The PDK used here is IHP SG13G2 with a modified .lib file: the timing, capacitance and power values were changed, while the .lef, .gds and wire RC files are unchanged. All results below are for the modified .lib, and differ from what the original PDK gives.

[src/rtl/car_sequencer_pkg.sv]
// Shared definitions for the control-address sequencer: CAR encodings,
// register indices, jump condition codes and source-mode classification.
package car_sequencer_pkg;

    localparam int CAR_BITS = 6;

    // Register-file indices with special meaning to the addressing modes.
    localparam logic [3:0] PC_IDX = 4'd0;
    localparam logic [3:0] SP_IDX = 4'd1;
    localparam logic [3:0] SR_IDX = 4'd2;
    localparam logic [3:0] CG_IDX = 4'd3;

    // Jump condition codes carried in instruction bits [12:10].
    localparam logic [2:0] JC_NE = 3'b000;
    localparam logic [2:0] JC_EQ = 3'b001;
    localparam logic [2:0] JC_NC = 3'b010;
    localparam logic [2:0] JC_C  = 3'b011;
    localparam logic [2:0] JC_N  = 3'b100;
    localparam logic [2:0] JC_GE = 3'b101;
    localparam logic [2:0] JC_L  = 3'b110;
    localparam logic [2:0] JC_MP = 3'b111;

    // Control addresses; each multi-cycle chain occupies consecutive codes.
    // Codes 60..63 are unused and recover to CAR_0.
    typedef enum logic [CAR_BITS-1:0] {
        CAR_0          = 6'd0,
        CAR_REG_REG    = 6'd1,
        CAR_REG_IDX0   = 6'd2,
        CAR_REG_IDX1   = 6'd3,
        CAR_REG_IDX2   = 6'd4,
        CAR_REG_IDX3   = 6'd5,
        CAR_IND_REG0   = 6'd6,
        CAR_IND_REG1   = 6'd7,
        CAR_IND_IDX0   = 6'd8,
        CAR_IND_IDX1   = 6'd9,
        CAR_IND_IDX2   = 6'd10,
        CAR_IND_IDX3   = 6'd11,
        CAR_IND_IDX4   = 6'd12,
        CAR_IDX_REG0   = 6'd13,
        CAR_IDX_REG1   = 6'd14,
        CAR_IDX_REG2   = 6'd15,
        CAR_IDX_IDX0   = 6'd16,
        CAR_IDX_IDX1   = 6'd17,
        CAR_IDX_IDX2   = 6'd18,
        CAR_IDX_IDX3   = 6'd19,
        CAR_IDX_IDX4   = 6'd20,
        CAR_IDX_IDX5   = 6'd21,
        CAR_OP1_REG    = 6'd22,
        CAR_OP1_IND0   = 6'd23,
        CAR_OP1_IND1   = 6'd24,
        CAR_OP1_IND2   = 6'd25,
        CAR_OP1_IDX0   = 6'd26,
        CAR_OP1_IDX1   = 6'd27,
        CAR_OP1_IDX2   = 6'd28,
        CAR_OP1_IDX3   = 6'd29,
        CAR_PUSH_REG0  = 6'd30,
        CAR_PUSH_REG1  = 6'd31,
        CAR_PUSH_REG2  = 6'd32,
        CAR_PUSH_IND0  = 6'd33,
        CAR_PUSH_IND1  = 6'd34,
        CAR_PUSH_IND2  = 6'd35,
        CAR_PUSH_IDX0  = 6'd36,
        CAR_PUSH_IDX1  = 6'd37,
        CAR_PUSH_IDX2  = 6'd38,
        CAR_PUSH_IDX3  = 6'd39,
        CAR_CALL_REG0  = 6'd40,
        CAR_CALL_REG1  = 6'd41,
        CAR_CALL_REG2  = 6'd42,
        CAR_CALL_IND0  = 6'd43,
        CAR_CALL_IND1  = 6'd44,
        CAR_CALL_IND2  = 6'd45,
        CAR_CALL_IDX0  = 6'd46,
        CAR_CALL_IDX1  = 6'd47,
        CAR_CALL_IDX2  = 6'd48,
        CAR_CALL_IDX3  = 6'd49,
        CAR_RETI0      = 6'd50,
        CAR_RETI1      = 6'd51,
        CAR_RETI2      = 6'd52,
        CAR_RETI3      = 6'd53,
        CAR_JMP0       = 6'd54,
        CAR_INT0       = 6'd55,
        CAR_INT1       = 6'd56,
        CAR_INT2       = 6'd57,
        CAR_INT3       = 6'd58,
        CAR_INT4       = 6'd59
    } car_t;

    typedef enum logic [1:0] {
        MODE_REG = 2'd0,
        MODE_IDX = 2'd1,
        MODE_IND = 2'd2
    } mode_t;

    // Constant-generator encodings (R3 always, R2 with As=1x) behave as
    // register sources; R2 with As=01 is absolute and stays indexed.
    function automatic mode_t src_mode(input logic [1:0] as_bits, input logic [3:0] src_reg);
        mode_t m;
        if (src_reg == CG_IDX || (src_reg == SR_IDX && as_bits[1])) begin
            m = MODE_REG;
        end else if (as_bits == 2'b00) begin
            m = MODE_REG;
        end else if (as_bits == 2'b01) begin
            m = MODE_IDX;
        end else begin
            m = MODE_IND;
        end
        return m;
    endfunction

    // States at which the next instruction word is fetched (or an interrupt taken).
    function automatic logic is_fetch(input car_t c);
        return c inside {CAR_0, CAR_REG_REG, CAR_REG_IDX3, CAR_IND_REG1, CAR_IND_IDX4,
                         CAR_IDX_REG2, CAR_IDX_IDX5, CAR_OP1_REG, CAR_OP1_IND2,
                         CAR_OP1_IDX3, CAR_PUSH_REG2, CAR_PUSH_IND2, CAR_PUSH_IDX3};
    endfunction

endpackage

[src/rtl/car_sequencer_if.sv]
// Bus between the instruction memory / status register / interrupt unit and
// the control-address sequencer. STALL exists only with CAR_SEQ_STALL_EN.
interface car_sequencer_if;
    import car_sequencer_pkg::*;

    logic [15:0]         MDB_in;
    logic [3:0]          SR_flags;
    logic                INTREQ;
`ifdef CAR_SEQ_STALL_EN
    logic                STALL;
`endif
    logic [CAR_BITS-1:0] CAR;
    logic [15:0]         IR;

    modport master (
        output MDB_in,
        output SR_flags,
        output INTREQ,
`ifdef CAR_SEQ_STALL_EN
        output STALL,
`endif
        input  CAR,
        input  IR
    );

    modport slave (
        input  MDB_in,
        input  SR_flags,
        input  INTREQ,
`ifdef CAR_SEQ_STALL_EN
        input  STALL,
`endif
        output CAR,
        output IR
    );

endinterface

[src/rtl/car_decode.sv]
// Combinational instruction dispatch: maps the fetched word and the current
// status flags ({V,N,Z,C}) to the first control address of its sequence.
module car_decode
    import car_sequencer_pkg::*;
(
    input  logic [15:0] MDB_in,
    input  logic [3:0]  SR_flags,
    output car_t        next_car
);

    mode_t fmt1_mode;
    mode_t fmt2_mode;
    logic  jump_taken;

    function automatic logic cond_true(input logic [2:0] cond, input logic [3:0] flags);
        logic v, n, z, c, r;
        {v, n, z, c} = flags;
        case (cond)
            JC_NE:   r = !z;
            JC_EQ:   r = z;
            JC_NC:   r = !c;
            JC_C:    r = c;
            JC_N:    r = n;
            JC_GE:   r = !(n ^ v);
            JC_L:    r = n ^ v;
            default: r = 1'b1;
        endcase
        return r;
    endfunction

    assign fmt1_mode  = src_mode(MDB_in[5:4], MDB_in[11:8]);
    assign fmt2_mode  = src_mode(MDB_in[5:4], MDB_in[3:0]);
    assign jump_taken = cond_true(MDB_in[12:10], SR_flags);

    // Select the entry state by instruction format, operation and addressing mode.
    always_comb begin
        next_car = CAR_0;
        if (MDB_in[15:12] >= 4'd4) begin
            case (fmt1_mode)
                MODE_REG: next_car = MDB_in[7] ? CAR_REG_IDX0 : CAR_REG_REG;
                MODE_IDX: next_car = MDB_in[7] ? CAR_IDX_IDX0 : CAR_IDX_REG0;
                default:  next_car = MDB_in[7] ? CAR_IND_IDX0 : CAR_IND_REG0;
            endcase
        end else if (MDB_in[15:13] == 3'b001) begin
            next_car = jump_taken ? CAR_JMP0 : CAR_0;
        end else if (MDB_in[15:12] == 4'd1) begin
            case (MDB_in[9:7])
                3'b000, 3'b001, 3'b010, 3'b011: begin
                    case (fmt2_mode)
                        MODE_REG: next_car = CAR_OP1_REG;
                        MODE_IDX: next_car = CAR_OP1_IDX0;
                        default:  next_car = CAR_OP1_IND0;
                    endcase
                end
                3'b100: begin
                    case (fmt2_mode)
                        MODE_REG: next_car = CAR_PUSH_REG0;
                        MODE_IDX: next_car = CAR_PUSH_IDX0;
                        default:  next_car = CAR_PUSH_IND0;
                    endcase
                end
                3'b101: begin
                    case (fmt2_mode)
                        MODE_REG: next_car = CAR_CALL_REG0;
                        MODE_IDX: next_car = CAR_CALL_IDX0;
                        default:  next_car = CAR_CALL_IND0;
                    endcase
                end
                3'b110:  next_car = CAR_RETI0;
                default: next_car = CAR_0;
            endcase
        end
    end

endmodule

[src/rtl/car_sequencer.sv]
// Control-address sequencer: holds CAR and IR, dispatches a new instruction
// in fetch states, walks multi-cycle chains and enters the interrupt
// sequence. Optional freeze input is enabled with CAR_SEQ_STALL_EN.
module car_sequencer
    import car_sequencer_pkg::*;
(
    input  logic          MCLK,
    input  logic          RST_n,
    car_sequencer_if.slave bus
);

    car_t        car_q;
    car_t        car_d;
    car_t        dispatch_car;
    logic [15:0] ir_q;
    logic [15:0] ir_d;
    logic        stall_req;

`ifdef CAR_SEQ_STALL_EN
    assign stall_req = bus.STALL;
`else
    assign stall_req = 1'b0;
`endif

    car_decode u_decode (
        .MDB_in   (bus.MDB_in),
        .SR_flags (bus.SR_flags),
        .next_car (dispatch_car)
    );

    // Next control address and instruction register; everything holds by default.
    always_comb begin
        car_d = car_q;
        ir_d  = ir_q;
        if (!stall_req) begin
            if (is_fetch(car_q)) begin
                if (bus.INTREQ) begin
                    car_d = CAR_INT0;
                end else begin
                    car_d = dispatch_car;
                    ir_d  = bus.MDB_in;
                end
            end else begin
                case (car_q)
                    CAR_REG_IDX0:  car_d = CAR_REG_IDX1;
                    CAR_REG_IDX1:  car_d = CAR_REG_IDX2;
                    CAR_REG_IDX2:  car_d = CAR_REG_IDX3;
                    CAR_IND_REG0:  car_d = CAR_IND_REG1;
                    CAR_IND_IDX0:  car_d = CAR_IND_IDX1;
                    CAR_IND_IDX1:  car_d = CAR_IND_IDX2;
                    CAR_IND_IDX2:  car_d = CAR_IND_IDX3;
                    CAR_IND_IDX3:  car_d = CAR_IND_IDX4;
                    CAR_IDX_REG0:  car_d = CAR_IDX_REG1;
                    CAR_IDX_REG1:  car_d = CAR_IDX_REG2;
                    CAR_IDX_IDX0:  car_d = CAR_IDX_IDX1;
                    CAR_IDX_IDX1:  car_d = CAR_IDX_IDX2;
                    CAR_IDX_IDX2:  car_d = CAR_IDX_IDX3;
                    CAR_IDX_IDX3:  car_d = CAR_IDX_IDX4;
                    CAR_IDX_IDX4:  car_d = CAR_IDX_IDX5;
                    CAR_OP1_IND0:  car_d = CAR_OP1_IND1;
                    CAR_OP1_IND1:  car_d = CAR_OP1_IND2;
                    CAR_OP1_IDX0:  car_d = CAR_OP1_IDX1;
                    CAR_OP1_IDX1:  car_d = CAR_OP1_IDX2;
                    CAR_OP1_IDX2:  car_d = CAR_OP1_IDX3;
                    CAR_PUSH_REG0: car_d = CAR_PUSH_REG1;
                    CAR_PUSH_REG1: car_d = CAR_PUSH_REG2;
                    CAR_PUSH_IND0: car_d = CAR_PUSH_IND1;
                    CAR_PUSH_IND1: car_d = CAR_PUSH_IND2;
                    CAR_PUSH_IDX0: car_d = CAR_PUSH_IDX1;
                    CAR_PUSH_IDX1: car_d = CAR_PUSH_IDX2;
                    CAR_PUSH_IDX2: car_d = CAR_PUSH_IDX3;
                    CAR_CALL_REG0: car_d = CAR_CALL_REG1;
                    CAR_CALL_REG1: car_d = CAR_CALL_REG2;
                    CAR_CALL_IND0: car_d = CAR_CALL_IND1;
                    CAR_CALL_IND1: car_d = CAR_CALL_IND2;
                    CAR_CALL_IDX0: car_d = CAR_CALL_IDX1;
                    CAR_CALL_IDX1: car_d = CAR_CALL_IDX2;
                    CAR_CALL_IDX2: car_d = CAR_CALL_IDX3;
                    CAR_RETI0:     car_d = CAR_RETI1;
                    CAR_RETI1:     car_d = CAR_RETI2;
                    CAR_RETI2:     car_d = CAR_RETI3;
                    CAR_INT0:      car_d = CAR_INT1;
                    CAR_INT1:      car_d = CAR_INT2;
                    CAR_INT2:      car_d = CAR_INT3;
                    CAR_INT3:      car_d = CAR_INT4;
                    default:       car_d = CAR_0;
                endcase
            end
        end
    end

    // CAR/IR registers; reset forces the fetch state with a cleared IR.
    always_ff @(posedge MCLK or negedge RST_n) begin
        if (!RST_n) begin
            car_q <= CAR_0;
            ir_q  <= 16'h0000;
        end else begin
            car_q <= car_d;
            ir_q  <= ir_d;
        end
    end

    assign bus.CAR = car_q;
    assign bus.IR  = ir_q;

endmodule

[src/flat_wrapper.sv]
// flat-port wrapper written by rule: the top's interface ports become plain ports
module car_sequencer_flat import car_sequencer_pkg::*;
  (MCLK, RST_n, bus_MDB_in, bus_SR_flags, bus_INTREQ, bus_CAR, bus_IR);
  car_sequencer_if bus_i ();
  input  logic MCLK;
  input  logic RST_n;
  input wire logic [$bits(bus_i.MDB_in)-1:0] bus_MDB_in;
  input wire logic [$bits(bus_i.SR_flags)-1:0] bus_SR_flags;
  input wire logic [$bits(bus_i.INTREQ)-1:0] bus_INTREQ;
  output wire logic [$bits(bus_i.CAR)-1:0] bus_CAR;
  output wire logic [$bits(bus_i.IR)-1:0] bus_IR;
  assign bus_i.MDB_in = bus_MDB_in;
  assign bus_i.SR_flags = bus_SR_flags;
  assign bus_i.INTREQ = bus_INTREQ;
  assign bus_CAR = bus_i.CAR;
  assign bus_IR = bus_i.IR;
  car_sequencer u_core (.MCLK(MCLK), .RST_n(RST_n), .bus(bus_i));
endmodule
[config.mk]
export PLATFORM = ihp-sg13g2
export DESIGN_NAME = car_sequencer_flat
export DESIGN_NICKNAME = d
export VERILOG_FILES = /design/src/rtl/car_sequencer_pkg.sv /design/src/rtl/car_sequencer_if.sv /design/src/rtl/car_decode.sv /design/src/rtl/car_sequencer.sv /design/src/flat_wrapper.sv
export SDC_FILE = /design/constraint.sdc
export NUM_CORES = 1
export LEC_CHECK = 0
export BUFFER_PORTS_ARGS = -buffer_cell sg13g2_buf_2
export CORE_ASPECT_RATIO = 1.1
export CORE_MARGIN = 20
export CORE_UTILIZATION = 30
export CTS_BUF_LIST = sg13g2_buf_8
export DETAILED_ROUTE_END_ITERATION = 6
export LIB_FILES = /design/modified/sg13g2_stdcell_typ_1p20V_25C.lib
export SLEW_MARGIN = 5
export SYNTH_ARGS = -nofsm -noshare
export SYNTH_HDL_FRONTEND = slang
export SYNTH_SLANG_ARGS = --single-unit
[constraint.sdc]
create_clock -name MCLK -period 1.1 [get_ports MCLK]
set_input_delay 0.055 -clock MCLK [delete_from_list [all_inputs] [get_ports MCLK]]
set_output_delay 0.055 -clock MCLK [all_outputs]
set_load 0.1 [all_outputs]
[ihp-sg13g2_excerpts/config.mk]
# Some lines of ihp-sg13g2/config.mk
# The design's config.mk overrides what is set with ?=.
export DONT_USE_CELLS += \
sg13g2_lgcp_1 \
sg13g2_sighold \
sg13g2_slgcp_1 \
sg13g2_dfrbp_2
export MIN_ROUTING_LAYER    ?= Metal2
export MAX_ROUTING_LAYER    ?= Metal5
[ihp-sg13g2_excerpts/tech.lef]
# Some lines of ihp-sg13g2/lef/sg13g2_tech.lef
LAYER Metal2
  TYPE ROUTING ;
  DIRECTION VERTICAL ;
  PITCH 0.48 ;
  WIDTH 0.20 ;
END Metal2
LAYER Metal3
  TYPE ROUTING ;
  DIRECTION HORIZONTAL ;
  PITCH 0.42 ;
  WIDTH 0.20 ;
END Metal3
LAYER Metal4
  TYPE ROUTING ;
  DIRECTION VERTICAL ;
  PITCH 0.48 ;
  WIDTH 0.20 ;
END Metal4
LAYER Metal5
  TYPE ROUTING ;
  DIRECTION HORIZONTAL ;
  PITCH 0.42 ;
  WIDTH 0.20 ;
END Metal5
# Some lines of ihp-sg13g2/lef/sg13g2_stdcell.lef
SITE CoreSite
  CLASS CORE ;
  SIZE 0.48 BY 3.78 ;
END CoreSite
[ihp-sg13g2_excerpts/setRC.tcl]
# Some lines of ihp-sg13g2/setRC.tcl
# Resistance in kohm and capacitance in pF, per um of wire. Final timing uses extracted values instead.
set_layer_rc -layer Metal2 -resistance 2.53519E-03 -capacitance 1.69121E-04
set_layer_rc -layer Metal3 -resistance 1.54329E-03 -capacitance 1.82832E-04
set_layer_rc -layer Metal4 -resistance 6.31424E-04 -capacitance 1.66454E-04
set_layer_rc -layer Metal5 -resistance 6.84051E-04 -capacitance 8.57431E-05
set_wire_rc -signal -resistance 2.07259E-03 -capacitance 1.73072E-04
set_wire_rc -clock -resistance 2.48603E-03 -capacitance 1.44812E-04
[ihp-sg13g2_excerpts/modified/cells.lib]
/* modified .lib (not the original values) */
/* Excerpt of the modified library that the flow read. Cells: for some kinds of gate, the type with
   the most total area after synthesis of run 1. It also covers part of the worst setup path after
   layout of run 1. Some of that path's arcs have their delay table, with only the index points near
   the path's slews and loads. Of an arc's conditions, only those that set its delay on the path are
   kept. Further tables are examples, with their first few index points only. Everything else is
   left out. */
/* /design/modified/sg13g2_stdcell_typ_1p20V_25C.lib (modified) */
library (sg13g2_stdcell_typ_1p20V_25C) {
  delay_model : table_lookup;
  capacitive_load_unit (1,pf);
  leakage_power_unit : "1pW";
  time_unit : "1ns";
  voltage_unit : "1V";
  nom_voltage : 1.2;
  power_lut_template (POWER_7x7ds1) {
    variable_1 : input_transition_time;
    variable_2 : total_output_net_capacitance;
  }
  lu_table_template (TIMING_DELAY_7x7ds1) {
    variable_1 : input_net_transition;
    variable_2 : total_output_net_capacitance;
  }
  power_lut_template (passive_POWER_7x1ds1) {
    variable_1 : input_transition_time;
  }
  cell (sg13g2_a21oi_1) {
    area : 9.072;
    cell_leakage_power : 49.2251;
    pin (Y) {
      direction : "output";
      function : "!((A1*A2)+B1)";
    }
    pin (A1) {
      direction : "input";
      capacitance : 0.0030742;
      rise_capacitance : 0.00304564;
      fall_capacitance : 0.00310276;
    }
    pin (A2) {
      direction : "input";
      capacitance : 0.00311048;
      rise_capacitance : 0.00315774;
      fall_capacitance : 0.00306322;
    }
    pin (B1) {
      direction : "input";
      capacitance : 0.00293586;
      rise_capacitance : 0.00300778;
      fall_capacitance : 0.00286395;
    }
  }
  cell (sg13g2_a22oi_1) {
    area : 10.8486;
    pin (Y) {
      direction : "output";
      function : "!((A1*A2)+(B1*B2))";
      timing () {
        related_pin : "B1";
        timing_sense : negative_unate;
        timing_type : combinational;
        when : "(A1 * !A2)";
        cell_fall (TIMING_DELAY_7x7ds1) {
          index_1 ("0.0186, 0.0966");
          index_2 ("0.001, 0.0234, 0.039");
          values ( \
            "0.0353605, 0.119271, 0.176798", \
            "0.0585665, 0.152798, 0.210995" \
          );
        }
      }
    }
    pin (A1) {
      direction : "input";
      capacitance : 0.00316568;
      rise_capacitance : 0.00314218;
      fall_capacitance : 0.00318918;
    }
    pin (A2) {
      direction : "input";
      capacitance : 0.0031576;
      rise_capacitance : 0.00321;
      fall_capacitance : 0.00310522;
    }
    pin (B1) {
      direction : "input";
      capacitance : 0.00309863;
      rise_capacitance : 0.00323855;
      fall_capacitance : 0.00295871;
    }
    pin (B2) {
      direction : "input";
      capacitance : 0.0030757;
      rise_capacitance : 0.00314037;
      fall_capacitance : 0.00301104;
    }
  }
  cell (sg13g2_and2_1) {
    area : 9.072;
    cell_leakage_power : 93.5748;
    pin (X) {
      direction : "output";
      function : "(A*B)";
      timing () {
        related_pin : "A";
        timing_sense : positive_unate;
        timing_type : combinational;
        cell_rise (TIMING_DELAY_7x7ds1) {
          index_1 ("0.0186, 0.0966, 0.174");
          index_2 ("0.001, 0.0234, 0.039");
          values ( \
            "0.0503861, 0.102662, 0.135877", \
            "0.0748503, 0.127866, 0.161023", \
            "0.0909044, 0.144548, 0.177876" \
          );
        }
      }
    }
    pin (A) {
      direction : "input";
      capacitance : 0.00272054;
      rise_capacitance : 0.00272248;
      fall_capacitance : 0.00271859;
    }
    pin (B) {
      direction : "input";
      capacitance : 0.00271365;
      rise_capacitance : 0.00277077;
      fall_capacitance : 0.00265653;
    }
  }
  cell (sg13g2_buf_1) {
    area : 7.2576;
    pin (X) {
      direction : "output";
      function : "A";
      timing () {
        related_pin : "A";
        timing_sense : positive_unate;
        timing_type : combinational;
        cell_fall (TIMING_DELAY_7x7ds1) {
          index_1 ("0.0186, 0.0966");
          index_2 ("0.001, 0.0234, 0.039");
          values ( \
            "0.0353079, 0.072287, 0.0956586", \
            "0.0572725, 0.0952311, 0.118647" \
          );
        }
      }
    }
    pin (A) {
      direction : "input";
      capacitance : 0.00190125;
      rise_capacitance : 0.00192589;
      fall_capacitance : 0.0018766;
    }
  }
  cell (sg13g2_buf_16) {
    area : 45.36;
    cell_leakage_power : 526.448;
    pin (X) {
      direction : "output";
      function : "A";
    }
    pin (A) {
      direction : "input";
      capacitance : 0.0143219;
      rise_capacitance : 0.0145621;
      fall_capacitance : 0.0140818;
    }
  }
  cell (sg13g2_dfrbpq_1) {
    area : 48.9888;
    cell_leakage_power : 204.206;
    pin (Q) {
      direction : "output";
      function : "IQ";
    }
    pin (CLK) {
      direction : "input";
      capacitance : 0.00290816;
      rise_capacitance : 0.00311782;
      fall_capacitance : 0.00266357;
      internal_power () {
        rise_power (passive_POWER_7x1ds1) {
          index_1 ("0.0186, 0.0966, 0.174");
          values ( \
            "0.00773276, 0.00746235, 0.00748083" \
          );
        }
      }
    }
    pin (D) {
      direction : "input";
      capacitance : 0.0014906;
      rise_capacitance : 0.00148001;
      fall_capacitance : 0.00150121;
    }
    pin (RESET_B) {
      direction : "input";
      capacitance : 0.00534099;
      rise_capacitance : 0.00535142;
      fall_capacitance : 0.0053323;
    }
    ff (IQ,IQN) {
      clear : "RESET_B'";
      clocked_on : "CLK";
      next_state : "D";
    }
  }
  cell (sg13g2_dfrbpq_2) {
    area : 50.8032;
    pin (Q) {
      direction : "output";
      function : "IQ";
      timing () {
        related_pin : "CLK";
        timing_sense : non_unate;
        timing_type : rising_edge;
        cell_fall (TIMING_DELAY_7x7ds1) {
          index_1 ("0.0186, 0.0966, 0.174");
          index_2 ("0.001, 0.0468");
          values ( \
            "0.145113, 0.199377", \
            "0.177805, 0.232006", \
            "0.199829, 0.254026" \
          );
        }
      }
    }
    pin (CLK) {
      direction : "input";
      capacitance : 0.00291801;
      rise_capacitance : 0.00312802;
      fall_capacitance : 0.002673;
    }
    pin (D) {
      direction : "input";
      capacitance : 0.00149444;
      rise_capacitance : 0.001484;
      fall_capacitance : 0.0015049;
    }
    pin (RESET_B) {
      direction : "input";
      capacitance : 0.00538726;
      rise_capacitance : 0.00539813;
      fall_capacitance : 0.00537819;
    }
    ff (IQ,IQN) {
      clear : "RESET_B'";
      clocked_on : "CLK";
      next_state : "D";
    }
  }
  cell (sg13g2_inv_1) {
    area : 5.4432;
    cell_leakage_power : 37.8019;
    pin (Y) {
      direction : "output";
      function : "!(A)";
      timing () {
        related_pin : "A";
        timing_sense : negative_unate;
        timing_type : combinational;
        cell_rise (TIMING_DELAY_7x7ds1) {
          index_1 ("0.0186, 0.0966, 0.174");
          index_2 ("0.001, 0.0234, 0.039");
          values ( \
            "0.0158348, 0.0653706, 0.0986655", \
            "0.0306717, 0.0980818, 0.132703", \
            "0.0380837, 0.123993, 0.162652" \
          );
        }
      }
    }
    pin (A) {
      direction : "input";
      capacitance : 0.00278143;
      rise_capacitance : 0.00283162;
      fall_capacitance : 0.00273124;
    }
  }
  cell (sg13g2_mux2_1) {
    area : 18.144;
    cell_leakage_power : 98.5356;
    pin (X) {
      direction : "output";
      function : "(!S*A0)+(S*A1)";
      timing () {
        related_pin : "S";
        timing_sense : negative_unate;
        timing_type : combinational;
        when : "(A0 * !A1)";
        cell_fall (TIMING_DELAY_7x7ds1) {
          index_1 ("0.0186, 0.0966");
          index_2 ("0.001, 0.0234");
          values ( \
            "0.15524, 0.229246", \
            "0.192631, 0.266557" \
          );
        }
      }
      internal_power () {
        related_pin : "S";
        rise_power (POWER_7x7ds1) {
          index_1 ("0.0186, 0.0966");
          index_2 ("0.001, 0.0234, 0.039");
          values ( \
            "0.00544606, 0.00567442, 0.00569092", \
            "0.00539126, 0.00560804, 0.00564308" \
          );
        }
      }
    }
    pin (A0) {
      direction : "input";
      capacitance : 0.00230786;
      rise_capacitance : 0.0023431;
      fall_capacitance : 0.00227261;
    }
    pin (A1) {
      direction : "input";
      capacitance : 0.00239423;
      rise_capacitance : 0.00242933;
      fall_capacitance : 0.00235913;
    }
    pin (S) {
      direction : "input";
      capacitance : 0.00419176;
      rise_capacitance : 0.00423017;
      fall_capacitance : 0.00415334;
    }
  }
  cell (sg13g2_nand2b_1) {
    area : 9.072;
    cell_leakage_power : 79.7432;
    pin (Y) {
      direction : "output";
      function : "!(!A_N*B)";
      timing () {
        related_pin : "A_N";
        timing_sense : positive_unate;
        timing_type : combinational;
        cell_rise (TIMING_DELAY_7x7ds1) {
          index_1 ("0.0186, 0.0966, 0.174");
          index_2 ("0.001, 0.0234");
          values ( \
            "0.0640706, 0.144602", \
            "0.105093, 0.186327", \
            "0.130964, 0.212941" \
          );
        }
      }
    }
    pin (A_N) {
      direction : "input";
      capacitance : 0.00177132;
      rise_capacitance : 0.00179496;
      fall_capacitance : 0.00174769;
    }
    pin (B) {
      direction : "input";
      capacitance : 0.00239004;
      rise_capacitance : 0.00248353;
      fall_capacitance : 0.00229656;
    }
  }
  cell (sg13g2_nor2_1) {
    area : 7.2576;
    cell_leakage_power : 49.7541;
    pin (Y) {
      direction : "output";
      function : "!(A+B)";
    }
    pin (A) {
      direction : "input";
      capacitance : 0.00273661;
      rise_capacitance : 0.00271096;
      fall_capacitance : 0.00276226;
    }
    pin (B) {
      direction : "input";
      capacitance : 0.00262715;
      rise_capacitance : 0.00269349;
      fall_capacitance : 0.00256081;
    }
  }
  cell (sg13g2_nor2_2) {
    area : 10.8864;
    pin (Y) {
      direction : "output";
      function : "!(A+B)";
      timing () {
        related_pin : "B";
        timing_sense : negative_unate;
        timing_type : combinational;
        cell_rise (TIMING_DELAY_7x7ds1) {
          index_1 ("0.0186, 0.0966");
          index_2 ("0.001, 0.0234");
          values ( \
            "0.0282654, 0.0903787", \
            "0.0469423, 0.12125" \
          );
        }
      }
    }
    pin (A) {
      direction : "input";
      capacitance : 0.00522299;
      rise_capacitance : 0.00518184;
      fall_capacitance : 0.00526414;
    }
    pin (B) {
      direction : "input";
      capacitance : 0.00504389;
      rise_capacitance : 0.00517601;
      fall_capacitance : 0.00491176;
    }
  }
  cell (sg13g2_o21ai_1) {
    area : 9.072;
    cell_leakage_power : 88.648;
    pin (Y) {
      direction : "output";
      function : "!((A1+A2)*B1)";
      timing () {
        related_pin : "A1";
        timing_sense : negative_unate;
        timing_type : combinational;
        cell_rise (TIMING_DELAY_7x7ds1) {
          index_1 ("0.0186, 0.0966, 0.174");
          index_2 ("0.001, 0.0234");
          values ( \
            "0.0755309, 0.252699", \
            "0.107744, 0.289316", \
            "0.128689, 0.320654" \
          );
        }
      }
      internal_power () {
        related_pin : "B1";
        rise_power (POWER_7x7ds1) {
          index_1 ("0.0186, 0.0966, 0.174");
          index_2 ("0.001, 0.0234");
          values ( \
            "0.000914854, 0.00119228", \
            "0.000832005, 0.00106478", \
            "0.000912103, 0.000986637" \
          );
        }
      }
    }
    pin (A1) {
      direction : "input";
      capacitance : 0.00249495;
      rise_capacitance : 0.00256349;
      fall_capacitance : 0.0024264;
    }
    pin (A2) {
      direction : "input";
      capacitance : 0.00247204;
      rise_capacitance : 0.00261038;
      fall_capacitance : 0.00233371;
    }
    pin (B1) {
      direction : "input";
      capacitance : 0.00237513;
      rise_capacitance : 0.00244172;
      fall_capacitance : 0.00230853;
    }
  }
  cell (sg13g2_or2_1) {
    area : 9.072;
    cell_leakage_power : 81.5754;
    pin (X) {
      direction : "output";
      function : "(A+B)";
      timing () {
        related_pin : "A";
        timing_sense : positive_unate;
        timing_type : combinational;
        cell_fall (TIMING_DELAY_7x7ds1) {
          index_1 ("0.0186, 0.0966");
          index_2 ("0.001, 0.0234");
          values ( \
            "0.0843828, 0.143212", \
            "0.1111, 0.170678" \
          );
        }
      }
    }
    pin (A) {
      direction : "input";
      capacitance : 0.00259219;
      rise_capacitance : 0.00258227;
      fall_capacitance : 0.0026021;
    }
    pin (B) {
      direction : "input";
      capacitance : 0.00241198;
      rise_capacitance : 0.00246641;
      fall_capacitance : 0.00235753;
    }
  }
}
Results with the modified .lib:
# Yosys cells after proc, flatten, opt, wreduce, memory -nomap -nowiden
# Memory sizes are Yosys's and may differ from the RTL's.
# Cells that the tools add are included.
# word_totals
regBits	22
rom_bits	384
out_inout_bits	22
elab_cells	74
n_memories	1
# memory_table
memory	words	width	rd	rd_ports_with_merged_regs	wr	line	source
(name not given)	64	6	1	0	0	car_sequencer.sv:44	case (car_q)
# classes
order_cmp	1
n_eq_ne	33
mux	19
bitwise_logic	2
n_reduce_logical	16
# ops
cell	count
2-to-1 mux 6 bit	6
== test 6 x 5 -> 1 bit (second input constant)	4
case mux 6 bit (4 select lines)	1
== test 3 bit (second input constant)	6
== test 6 bit (second input constant)	3
== test 4 x 2 -> 1 bit (second input constant)	4
nonzero test 13 bit	1
== test 3 x 2 -> 1 bit (second input constant)	4
== test 6 x 3 -> 1 bit (second input constant)	2
== test 6 x 4 -> 1 bit (second input constant)	2
case mux 6 bit (2 select lines)	1
2-to-1 mux 2 bit	5
case mux 5 bit (2 select lines)	1
== test 3 x 1 -> 1 bit (second input constant)	3
case mux 4 bit (2 select lines)	1
case mux 1 bit (7 select lines)	1
== test 2 x 1 -> 1 bit (second input constant)	3
== test 6 x 1 -> 1 bit (second input constant)	1
logical NOT 2 bit	3
logical NOT 3 bit	2
logical NOT 6 bit	1
case mux 3 bit (2 select lines)	1
2-to-1 mux 5 bit	1
== test 4 x 1 -> 1 bit (second input constant)	1
9 further kinds	13

# Logic depth before layout (Yosys ltp)
# Gate-level depths: netlist of run 1.
# logic_depth
word_depth	12
mapped_depth	9
ltp_nobuf	6

# Modules after synthesis
# From an unflattened synthesis of run 1, not the netlist that was laid out.
# unflattened
hier_cells	215
hier_area_um2	3107.6
# modules_own_cells
module	instances	cells_each	area_each_um2	seq_area_each_um2
car_sequencer	1	143	2427.3	1077.8
car_decode	1	72	680.3	0.0

# Least setup slack after synthesis of run 1
# Ideal clock, no wire load.
# synth_path
path_kind	register to register
start	register u_core.car_q[0] (netlist: u_core.bus.CAR[0])
end	register u_core.ir_q[10] (netlist: u_core.bus.IR[10])
setup_ns	0.111
arrival_ns	1.316
t_required_ns	0.989
path_slack_ns	-0.327
stages_incl_launch_ff	8
period_less_slack_ns	1.427
cell_sequence	dfrbpq_1 -> nor2b_2 -> nand3b_1 -> a21o_1 -> a22oi_1 -> nor2_2 -> buf_8 -> mux2_1
# synth_via
elab_chain_cells	3
word_cells_on_any_way	15
classes_between	12 x eq/ne; 3 x reduce/logical
# synth_rtl
element	line	source
start, declared	car_sequencer.sv:12	car_t car_q;
start signal, assigned	car_sequencer.sv:98	car_q <= car_d;
== test 6 x 1 -> 1 bit (tied with other cells)	car_sequencer_pkg.sv:112	return c inside {CAR_0, CAR_REG_REG, CAR_REG_IDX3, CAR_IND_REG1, CAR_IND_IDX4,
nonzero test 13 bit (*)	car_sequencer_pkg.sv:112	
AND reduction 2 bit (no line) (*)	--	
end signal, assigned	car_sequencer.sv:99	ir_q <= ir_d;
end, declared	car_sequencer.sv:15	logic [15:0] ir_q;
# Every way passes the cells marked *; elsewhere a longest branch is shown, timed or not.
# A chain may end at the register's enable or synchronous reset.

# Worst setup path after layout of run 1
# layout_path
start	register u_core.car_q[1] (netlist: u_core.bus.CAR[1])
end	register u_core.ir_q[13] (netlist: u_core.bus.IR[13])
# Same word-level chain as after synthesis.

# Use of the excerpt's cells after synthesis of run 1
# synth_cells_by_type
lib_cell	count	total_area_um2
dfrbpq_1	22	1077.8
mux2_1	16	290.3
o21ai_1	29	263.1
nor2_1	23	166.9
a21oi_1	18	163.3
buf_16	3	136.1
a22oi_1	10	108.5
and2_1	9	81.6
or2_1	8	72.6
nand2b_1	7	63.5
inv_1	11	59.9
buf_1	8	58.1
nor2_2	2	21.8
types not in the excerpt (17)	60	660.4
all cells	226	3223.8

# Slew, load and delay along the final worst setup path of run 1
# With extracted wires. A load is pins plus wire; the timer also models wire resistance, so a delay can differ from the table's value at that load.
# layout_launch
path_kind	register to register
launch_clk_at_ns	0.0891
# layout_arcs
lib_cell	pins	edge_in_out	input_wire_delay_ns	in_slew_ns	output_load_pF	cell_delay_ns
dfrbpq_2	CLK -> Q	rise -> fall	0.0000	0.0180	0.0136	0.1598
buf_1	A -> X	fall -> fall	0.0001	0.0296	0.0171	0.0649
or2_1	A -> X	fall -> fall	0.0002	0.0409	0.0073	0.1085
a21oi_1	A2 -> Y	fall -> rise	0.0001	0.0356	0.0042	0.0718
a21o_1	A2 -> X	rise -> rise	0.0000	0.0554	0.0051	0.1021
a22oi_1	B1 -> Y	rise -> fall	0.0000	0.0326	0.0109	0.0773
nor2_2	B -> Y	fall -> rise	0.0001	0.0838	0.0068	0.0625
buf_2	A -> X	rise -> rise	0.0000	0.0505	0.0125	0.0596
buf_4	A -> X	rise -> rise	0.0003	0.0248	0.0323	0.0667
mux2_1	S -> X	rise -> fall	0.0003	0.0317	0.0032	0.1687
# layout_path_end
arrival_ns	1.0321
t_required_ns	1.0857
path_slack_ns	0.0536

Results with the modified .lib:
==> impl_results.md, run 1 <==
* Outcome: complete, no violations
* Fmax at 956 MHz
* Clock buffer depth at 2
* Distinct cell type count after synthesis at 30
* # clock sinks at 22
* Grt total ovfl at 0
* Die height at 149 um
* Worst rel slew slack at 0.932
* Layout Utilization at 0.368
* Critical path class: reg -> reg
* Die W at 139 um
* Port bufs at 44
* Startpoint Class: flip-flop
* Initial core utilization at 0.310
* Clock power frac at 0.093
* DRC viols at 0
* Vias/cell at 6.22
* Routed Antenna Nets at 0
* Hold-fix buffers, CTS at 0
* Sequential power share at 0.267
* Reg clk slew, reported paths at 0.02 ns
* TritonCTS buffer count at 5
* Area Growth Syn to Fin at 18.9%
* Synthesized Nets at 249
* Layout cell share with drive strength beyond 1 at 0.239
* Cell area power density at 1310 nW/um2
* Total Wirelength at 7230 um
* Total power at 5020 uW
* # rows at 28
* TritonCTS clock tree: done
* Worst Path Max Fanout at 6
* Syn Area/Cell at 14.3 um2
* Max-slew violations at 0
* Share of the synthesized area in the top cell type at 0.334
* Worst-margin pin slew at 0.169 ns
* Switching power at 2740 uW
* Internal power at 2280 uW
* Synthesized instance count at 226
* Ranking of synthesized cells by area: dfrbpq_1 (33%), mux2_1 (9.0%), o21ai_1 (8.2%), nor2_1 (5.2%), a21oi_1 (5.1%)
* Total number of vias at 1871
* Max-Cap Viols at 0
* Min-delay worst type: in -> async
* CP endpoint kind: flip-flop
* Period minus WS final at 1.05 ns
* Critical Path RT at 1.09 ns
* LEAKAGE at 0.246 uW
* Final Hold Slack at 0.137 ns
* Sw frac at 0.546
* Synth Register Bits at 22
* Layout Cells excl Fill at 301
* Setup-failing EPs final at 0
* Drt wl/cell at 24.0 um
* Initial antenna violation count at 0
* Pins over their fanout limit at 0
* Number of diodes at 0
* CTS Root Cell: buf_8
* Drt first pass iters at 4
* NumNets Final at 323
* Final GP Congestion at 0.516
* Sequential fraction of the synthesis area at 0.334
* # IOs at 45
* Tap Count at 0
* Layout Skew at 0.00150 ns
* Ys Warns at 1
* Vias in the first global route at 1841
* Largest net degree at the start of global routing at 9
* 1st-iter DRT viols at 81
* Placed Instances at 288
* Htree depth at 2
* First-pass GRT wire length at 10800 um
* Final hold vios at 0
* Clock Latency Late Sink at 0.09 ns
* Core region area at 10400 um2
* Worst ir drop on vdd at 16600 uV
* TNS Setup at 0 ns
* Comb power frac at 0.640
* Final period utilization at 0.951
* Dpl hpwl at 5850 um
* Post-Syn Area at 3220 um2
* Full die area at 20700 um2
* Cell taking the most area after synthesis: dfrbpq_1
* Arrival @ worst endpoint at 1.03 ns
* GRT Total Usage at 0.0455
metal layers:
layer	share of wire	track usage	up-vias	wire length (um)
Metal4	0.029	0	0	209
Metal1	-	-	965	-
Metal5	0	0	-	0
Metal3	0.46	0.0764	52	3360
Metal2	0.51	0.110	854	3660
path summary, 6_finish.rpt:
kind                                   startpoint                 to  slack, ns  cells past startpoint
worst max-delay path            u_core.bus.CAR[1]  u_core.bus.IR[13]       0.05                      9
worst min-delay path                        RST_n   u_core.bus.IR[6]       0.14                      1
worst max register to register  u_core.bus.CAR[1]  u_core.bus.IR[13]       0.05                      9
worst min register to register  u_core.bus.CAR[0]  u_core.bus.CAR[0]       0.29                      1
max in group asynchronous                   RST_n  u_core.bus.CAR[1]       0.77                      2
min in group MCLK                   bus_MDB_in[6]   u_core.bus.IR[6]       0.14                      2
power groups by stage:
| stage | clock network (uW) | logic [uW] | registers [uW] |
|---|---|---|---|
| after floorplan | 0 | 1270 | 2660 |
| after global placement | 0 | 3100 | 1340 |
| after detailed placement | 0 | 3110 | 1340 |
| after CTS | 479 | 3110 | 1350 |
| after global routing | 509 | 3410 | 1380 |
| final | 467 | 3210 | 1340 |
registers in the layout, summed over array words and instances, names as in the netlist:
register,count
u_core.bus.IR,16
u_core.bus.CAR,6
timing repair:
action                                  in CTS  in global routing
gates resized for setup                      0                 11
endpoints found under the setup margin       0                 17
setup buffers                                0                  5
layout make-up:
type | count | area [um2]
multi-input cells | 179 | 1840
clock inverters | 3 | 16.3
fillers | 695 | 6580
clock buffers | 5 | 118
flip-flops and latches | 22 | 1090
inverters | 11 | 59.9
repair buffers | 81 | 708
worst max-delay path, cell delays in order (launching register included):
cell	delay [ns]
dfrbpq_2	0.16
buf_1	0.06
or2_1	0.11
a21oi_1	0.07
a21o_1	0.10
a22oi_1	0.08
nor2_2	0.06
buf_2	0.06
buf_4	0.07
mux2_1	0.17
through the flow:
step / worst slack [ns] / cell area, um2
after detailed placement: 0.0266 / 3620
after CTS: 0.0133 / 3750
after floorplan: -0.157 / 3240
final: 0.0536 / 3830
after global placement: 0.0256 / 3620
after global routing: -0.00717 / 3830
synth_stat cells, drive strengths merged:
cell type	count
a21o	7
a21oi	18
a221oi	3
a22oi	10
and2	10
and3	2
buf	14
dfrbpq	22
inv	11
mux2	16
nand2	7
nand2b	7
nand3	7
nand3b	5
nand4	3
nor2	25
nor2b	7
nor3	10
nor4	2
o21ai	29
or2	8
or3	1
or4	2
placed cells by master (no fill, tap or decap), drive strengths merged:
cell,n
inv,14
nand3b,5
and3,2
o21ai,29
a221oi,3
nor2b,7
buf,86
a21oi,18
nor2,25
mux2,16
nand2,7
or3,1
nor4,2
a22oi,10
nor3,10
and2,10
nand4,3
or2,8
nand2b,7
dfrbpq,22
or4,2
a21o,7
nand3,7
cell families after synthesis:
family	share of synthesized area
AOI/OAI and AO/OA	0.207
muxes	0.0900
buffers and inverters	0.0962
and+or+nand+nor	0.272
DFF	0.334
Power figures use the tool's default switching activity.
==> run 2: changes to the inputs <==
--- a/config.mk
+++ b/config.mk
@@ -8,10 +8,11 @@
 export BUFFER_PORTS_ARGS = -buffer_cell sg13g2_buf_2
 export CORE_ASPECT_RATIO = 1.1
 export CORE_MARGIN = 20
-export CORE_UTILIZATION = 30
+export CORE_UTILIZATION = 51
 export CTS_BUF_LIST = sg13g2_buf_8
 export DETAILED_ROUTE_END_ITERATION = 6
 export LIB_FILES = /design/modified/sg13g2_stdcell_typ_1p20V_25C.lib
+export PLACE_DENSITY = 0.79
 export SLEW_MARGIN = 5
 export SYNTH_ARGS = -nofsm -noshare
 export SYNTH_HDL_FRONTEND = slang
Results with the modified .lib:
==> run 2 against run 1 <==
Effect of this change:
- utilization rose by 27 points
- routed wire length fell by 0.19%
- global-route usage rose by 2.3 points
- critical path depth did not move
- via count rose by 0.59%
- first-iteration DRC count rose by 48%
- clock skew fell by 0.00055 ns
- sequential cell count did not move
- clock power fell by 1%
- die area fell by 31%
- final cell count fell by 1.0%
- count of clock-buffer cells in the layout did not move
- critical path type unchanged
- critical endpoint is now u_core.bus.IR[11]
==> impl_results.md, run 2 (same netlist as run 1, synthesis figures left out) <==
* Placed cell area at 3580 um2
* Final instance area at 3820 um2
* Vias in the first global route at 1798
* Die W at 116 um
* Largest net degree at the start of global routing at 9
* # clock sinks at 22
* Layout Utilization at 0.639
* Clock Latency Late Sink at 0.09 ns
* # IOs at 45
* Max FFs per register at 16
* # rows at 21
* Max-Cap Viols at 0
* CP endpoint kind: flip-flop
* Most frequent cells in the layout: buf_2 (49), o21ai_1 (29), buf_1 (27), nor2_1 (23), a21oi_1 (18)
* NumNets Final at 321
* Layout Skew at 0.000943 ns
* Slowest cell on crit path: dfrbpq_2
* Final GP Congestion at 0.543
* Routed Antenna Nets at 0
* Metal4 wire length at 401 um
* Startpoint Class: flip-flop
* Port bufs at 44
* Worst ir drop on vdd at 7270 uV
* Fmax at 917 MHz
* Metal3 wire len at 3000 um
* Worst-margin pin slew at 0.212 ns
* TritonCTS clock tree: done
* Uppermost layer routed: Metal4
* Clock buffer depth at 2
* Core region area at 5980 um2
* Reg clk slew, reported paths at 0.02 ns
* Grt total ovfl at 0
* Critical path class: reg -> reg
* Die height at 123 um
* Hold-fix buffers, CTS at 0
* Final hold vios at 0
* Critical Path RT at 1.08 ns
* TritonCTS buffer count at 5
* Setup-failing EPs final at 0
* Total power at 5050 uW
* Metal2 wire length at 3810 um
* Initial antenna violation count at 0
* CP max stage delay at 0.18 ns
* Most common cell after layout, fill and taps aside: buf_2
* LEAKAGE at 0.0854 uW
* Worst Path Max Fanout at 7
* Total number of vias at 1882
* Pins over their fanout limit at 0
* Vias/cell at 6.32
* Dpl hpwl at 5820 um
* Arrival @ worst endpoint at 1.07 ns
* Max-slew violations at 0
* Drt wl/cell at 24.2 um
* Worst rel slew slack at 0.915
* CP top delay family: simple AND/OR/NAND/NOR gates
* Total Wirelength at 7220 um
* Period minus WS final at 1.09 ns
* Cell mode on critical path: nand3b_1
* GRT Total Usage at 0.0688
* Area Growth Syn to Fin at 18.6%
* Tap Count at 0
* 1st-iter DRT viols at 120
* Layout cell share with drive strength beyond 1 at 0.228
* Min-delay worst type: in -> async
* Full die area at 14300 um2
* First-pass GRT wire length at 11100 um
* DRC viols at 0
* Outcome: complete, no violations
* CTS Root Cell: buf_8
* Crit-path cells: buf_1 -> nand3b_1 -> nand3b_1 -> a21o_1 -> a22oi_1 -> nor2_2 -> buf_2 -> buf_8 -> mux2_1
* Drt first pass iters at 4
* Initial core utilization at 0.539
* Worst Path Buf+Inv at 3
* Htree depth at 2
* Number of diodes at 0
* Cell area power density at 1320 nW/um2
* Final period utilization at 0.992
==> run 2: through the flow <==
stage               hold slack [ns]  TNS [ns]  cells  setup slack (ns)
global placement              0.226         0    283            0.0671
floorplan                     0.139     -2.35    226            -0.157
CTS                           0.133         0    290           0.00832
global route                  0.136    -0.750    298           -0.0658
finish                        0.135         0    298           0.00926
detailed placement            0.229         0    283            0.0131
==> run 2: layer usage <==
metal	vias to the layer above	GRT usage
Metal5	-	0
Metal4	0	0
Metal3	77	0.100
Metal2	841	0.186
Metal1	964	-
==> run 2: worst paths after layout <==
check,start,endpoint,slack [ns],cells after the start
setup / recovery,u_core.bus.CAR[1],u_core.bus.IR[11],0.009,9
hold / removal,RST_n,u_core.bus.IR[8],0.13,1
setup reg to reg,u_core.bus.CAR[1],u_core.bus.IR[11],0.009,9
hold reg to reg,u_core.bus.IR[0],u_core.bus.IR[0],0.29,1
max in group asynchronous,RST_n,u_core.bus.IR[10],0.77,2
min in group MCLK,bus_MDB_in[6],u_core.bus.IR[6],0.14,2
==> run 2: area by class of cell <==
class / count / area, um2
timing repair buffer: 79 / 711
sequential: 22 / 1090
clock inverter: 2 / 10.9
multi-input combinational: 179 / 1840
fill: 330 / 2160
clock buffer: 5 / 118
inverter: 11 / 59.9
==> run 2: timing repair <==
action / in CTS / in global routing
setup buffers: 0 / 8
endpoints found under the setup margin: 0 / 17
resized for setup: 0 / 10
==> run 2: report_power, final <==
part / total, uW / internal [uW] / switching (uW)
clock: 460 / 262 / 198
combinational: 3200 / 852 / 2350
sequential: 1390 / 1180 / 201
total: 5050 / 2300 / 2750
==> run 3: changes to the inputs <==
--- a/config.mk
+++ b/config.mk
@@ -12,6 +12,7 @@
 export CTS_BUF_LIST = sg13g2_buf_8
 export DETAILED_ROUTE_END_ITERATION = 6
 export LIB_FILES = /design/modified/sg13g2_stdcell_typ_1p20V_25C.lib
+export MAX_ROUTING_LAYER = Metal4
 export PLACE_DENSITY = 0.79
 export SLEW_MARGIN = 5
 export SYNTH_ARGS = -nofsm -noshare
Results with the modified .lib:
==> run 3 against run 2 <==
Effect of this change:
- routed wire length increased by 0.14%
- power about the same
- critical path depth unchanged
- register-to-register slack about the same
- cell area unchanged
- first-iteration DRC count increased by 1.7%
- die area unchanged
- count of clock-buffer cells in the layout unchanged
- sequential cell count unchanged
- clock skew about the same
- critical path type unchanged
- largest power group unchanged
==> impl_results.md, run 3 (same netlist as run 1, synthesis figures left out) <==
* Max FFs per register at 16
* Port bufs at 44
* Pins over their fanout limit at 0
* DRC viols at 0
* Clock buffer depth at 2
* Layout Skew at 0.00109 ns
* TritonCTS clock tree: done
* Final GP Congestion at 0.675
* First-pass GRT wire length at 11100 um
* Layout Cells excl Fill at 298
* Cell area power density at 1320 nW/um2
* Drt wl/cell at 24.3 um
* Total number of vias at 1883
* Final hold vios at 0
* Worst-margin pin slew at 0.210 ns
* Period minus WS final at 1.09 ns
* Placed Instances at 283
* Routed Antenna Nets at 0
* Min-delay worst type: in -> async
* Die W at 116 um
* CP max stage delay at 0.18 ns
* Dpl hpwl at 5820 um
* Vias/cell at 6.32
* Core region area at 5980 um2
* Worst Path Max Fanout at 7
* Comb power frac at 0.634
* Setup-failing EPs final at 0
* NumNets Final at 321
* Most common cell after layout, fill and taps aside: buf_2
* Placed cell area at 3580 um2
* Clock Latency Late Sink at 0.09 ns
* Worst ir drop on vdd at 7280 uV
* # clock sinks at 22
* Arrival @ worst endpoint at 1.07 ns
* 1st-iter DRT viols at 122
* Initial antenna violation count at 0
* Grt total ovfl at 0
* Critical Path RT at 1.08 ns
* Drt first pass iters at 4
* Area Growth Syn to Fin at 18.6%
* Initial core utilization at 0.539
* Worst rel slew slack at 0.916
* Sequential power share at 0.275
* Final period utilization at 0.987
* Switching power at 2750 uW
* Die height at 123 um
* Reg clk slew, reported paths at 0.02 ns
* Outcome: complete, no violations
* Final Hold Slack at 0.136 ns
* Total Wirelength at 7230 um
* Largest net degree at the start of global routing at 9
* R2r worst-path depth at 9
* Most frequent cells in the layout: buf_2 (49), o21ai_1 (29), buf_1 (27), nor2_1 (23), a21oi_1 (18)
* TritonCTS buffer count at 5
* Layout cell share with drive strength beyond 1 at 0.228
* Vias in the first global route at 1814
* # rows at 21
* LEAKAGE at 0.0854 uW
* Fmax at 921 MHz
* CP endpoint kind: flip-flop
* Full die area at 14300 um2
* CTS Root Cell: buf_8
* Cell mode on critical path: nand3b_1
* Crit-path cells: buf_1 -> nand3b_1 -> nand3b_1 -> a21o_1 -> a22oi_1 -> nor2_2 -> buf_2 -> buf_8 -> mux2_1
* Critical path class: reg -> reg
* Max-Cap Viols at 0
* Final instance area at 3820 um2
* Tap Count at 0
* Clock power frac at 0.091
* Sw frac at 0.545
* GRT Total Usage at 0.0961
* # IOs at 45
* Number of diodes at 0
* Htree depth at 2
* Startpoint Class: flip-flop
* Fillers at 330
* Internal power at 2300 uW
* Max-slew violations at 0
* Slowest cell on crit path: dfrbpq_2
## run 3: cell counts in the layout (fill, tap and decap cells not counted)
No cell type changed its count.
## run 3: timing repair
item / CTS / global route
endpoints found under the setup margin: 0 / 17
hold buffers: 0 / 0
setup buffers: 0 / 8
gates resized for setup: 0 / 10
## run 3: worst max-delay path: cells and delay by family, from the launching register on
family	cells	cell delay, ns
DFF	1	0.18
buffers and inverters	3	0.18
and+or+nand+nor	3	0.28
muxes	1	0.17
AOI/OAI and AO/OA	2	0.18
## run 3: area by class of cell
| class | instances | area, um2 | share of cell area |
|---|---|---|---|
| Multi-Input combinational cell | 179 | 1840 | 0.480 |
| Clock buffer | 5 | 118 | 0.0308 |
| Clock inverter | 2 | 10.9 | 0.00285 |
| Sequential cell | 22 | 1090 | 0.285 |
| Inverter | 11 | 59.9 | 0.0157 |
| Timing Repair Buffer | 79 | 711 | 0.186 |
## run 3: metal layers
layer	GRT usage	routed length, um	vias to the layer above
Metal5	-	0	-
Metal4	0	352	0
Metal3	0.100	3000	73
Metal2	0.186	3880	845
Metal1	-	-	965
## run 3: through the flow
step	setup TNS, ns	worst slack, ns	power (uW)	util
final	0	0.0141	5050	0.639
after global routing	-0.750	-0.0658	5360	0.639
after floorplan	-2.35	-0.157	3930	-
after global placement	0	0.0671	4380	0.599
after CTS	0	0.00832	4910	0.620
after detailed placement	0	0.0131	4430	0.599
## run 3: final timing paths
path                                   start           endpoint  slack (ns)
setup / recovery           u_core.bus.CAR[1]  u_core.bus.IR[11]        0.01
hold / removal                         RST_n   u_core.bus.IR[8]        0.14
setup reg to reg           u_core.bus.CAR[1]  u_core.bus.IR[11]        0.01
hold reg to reg             u_core.bus.IR[0]   u_core.bus.IR[0]        0.29
max in group asynchronous              RST_n  u_core.bus.IR[10]        0.77
min in group MCLK              bus_MDB_in[6]   u_core.bus.IR[6]        0.14
## run 3: power groups by stage
stage	Combinational, uW	Clock (uW)	Sequential (uW)
final	3200	459	1390
after global routing	3440	503	1420
after CTS	3040	469	1390
after detailed placement	3040	0	1390
after global placement	2990	0	1380
after floorplan	1270	0	2660
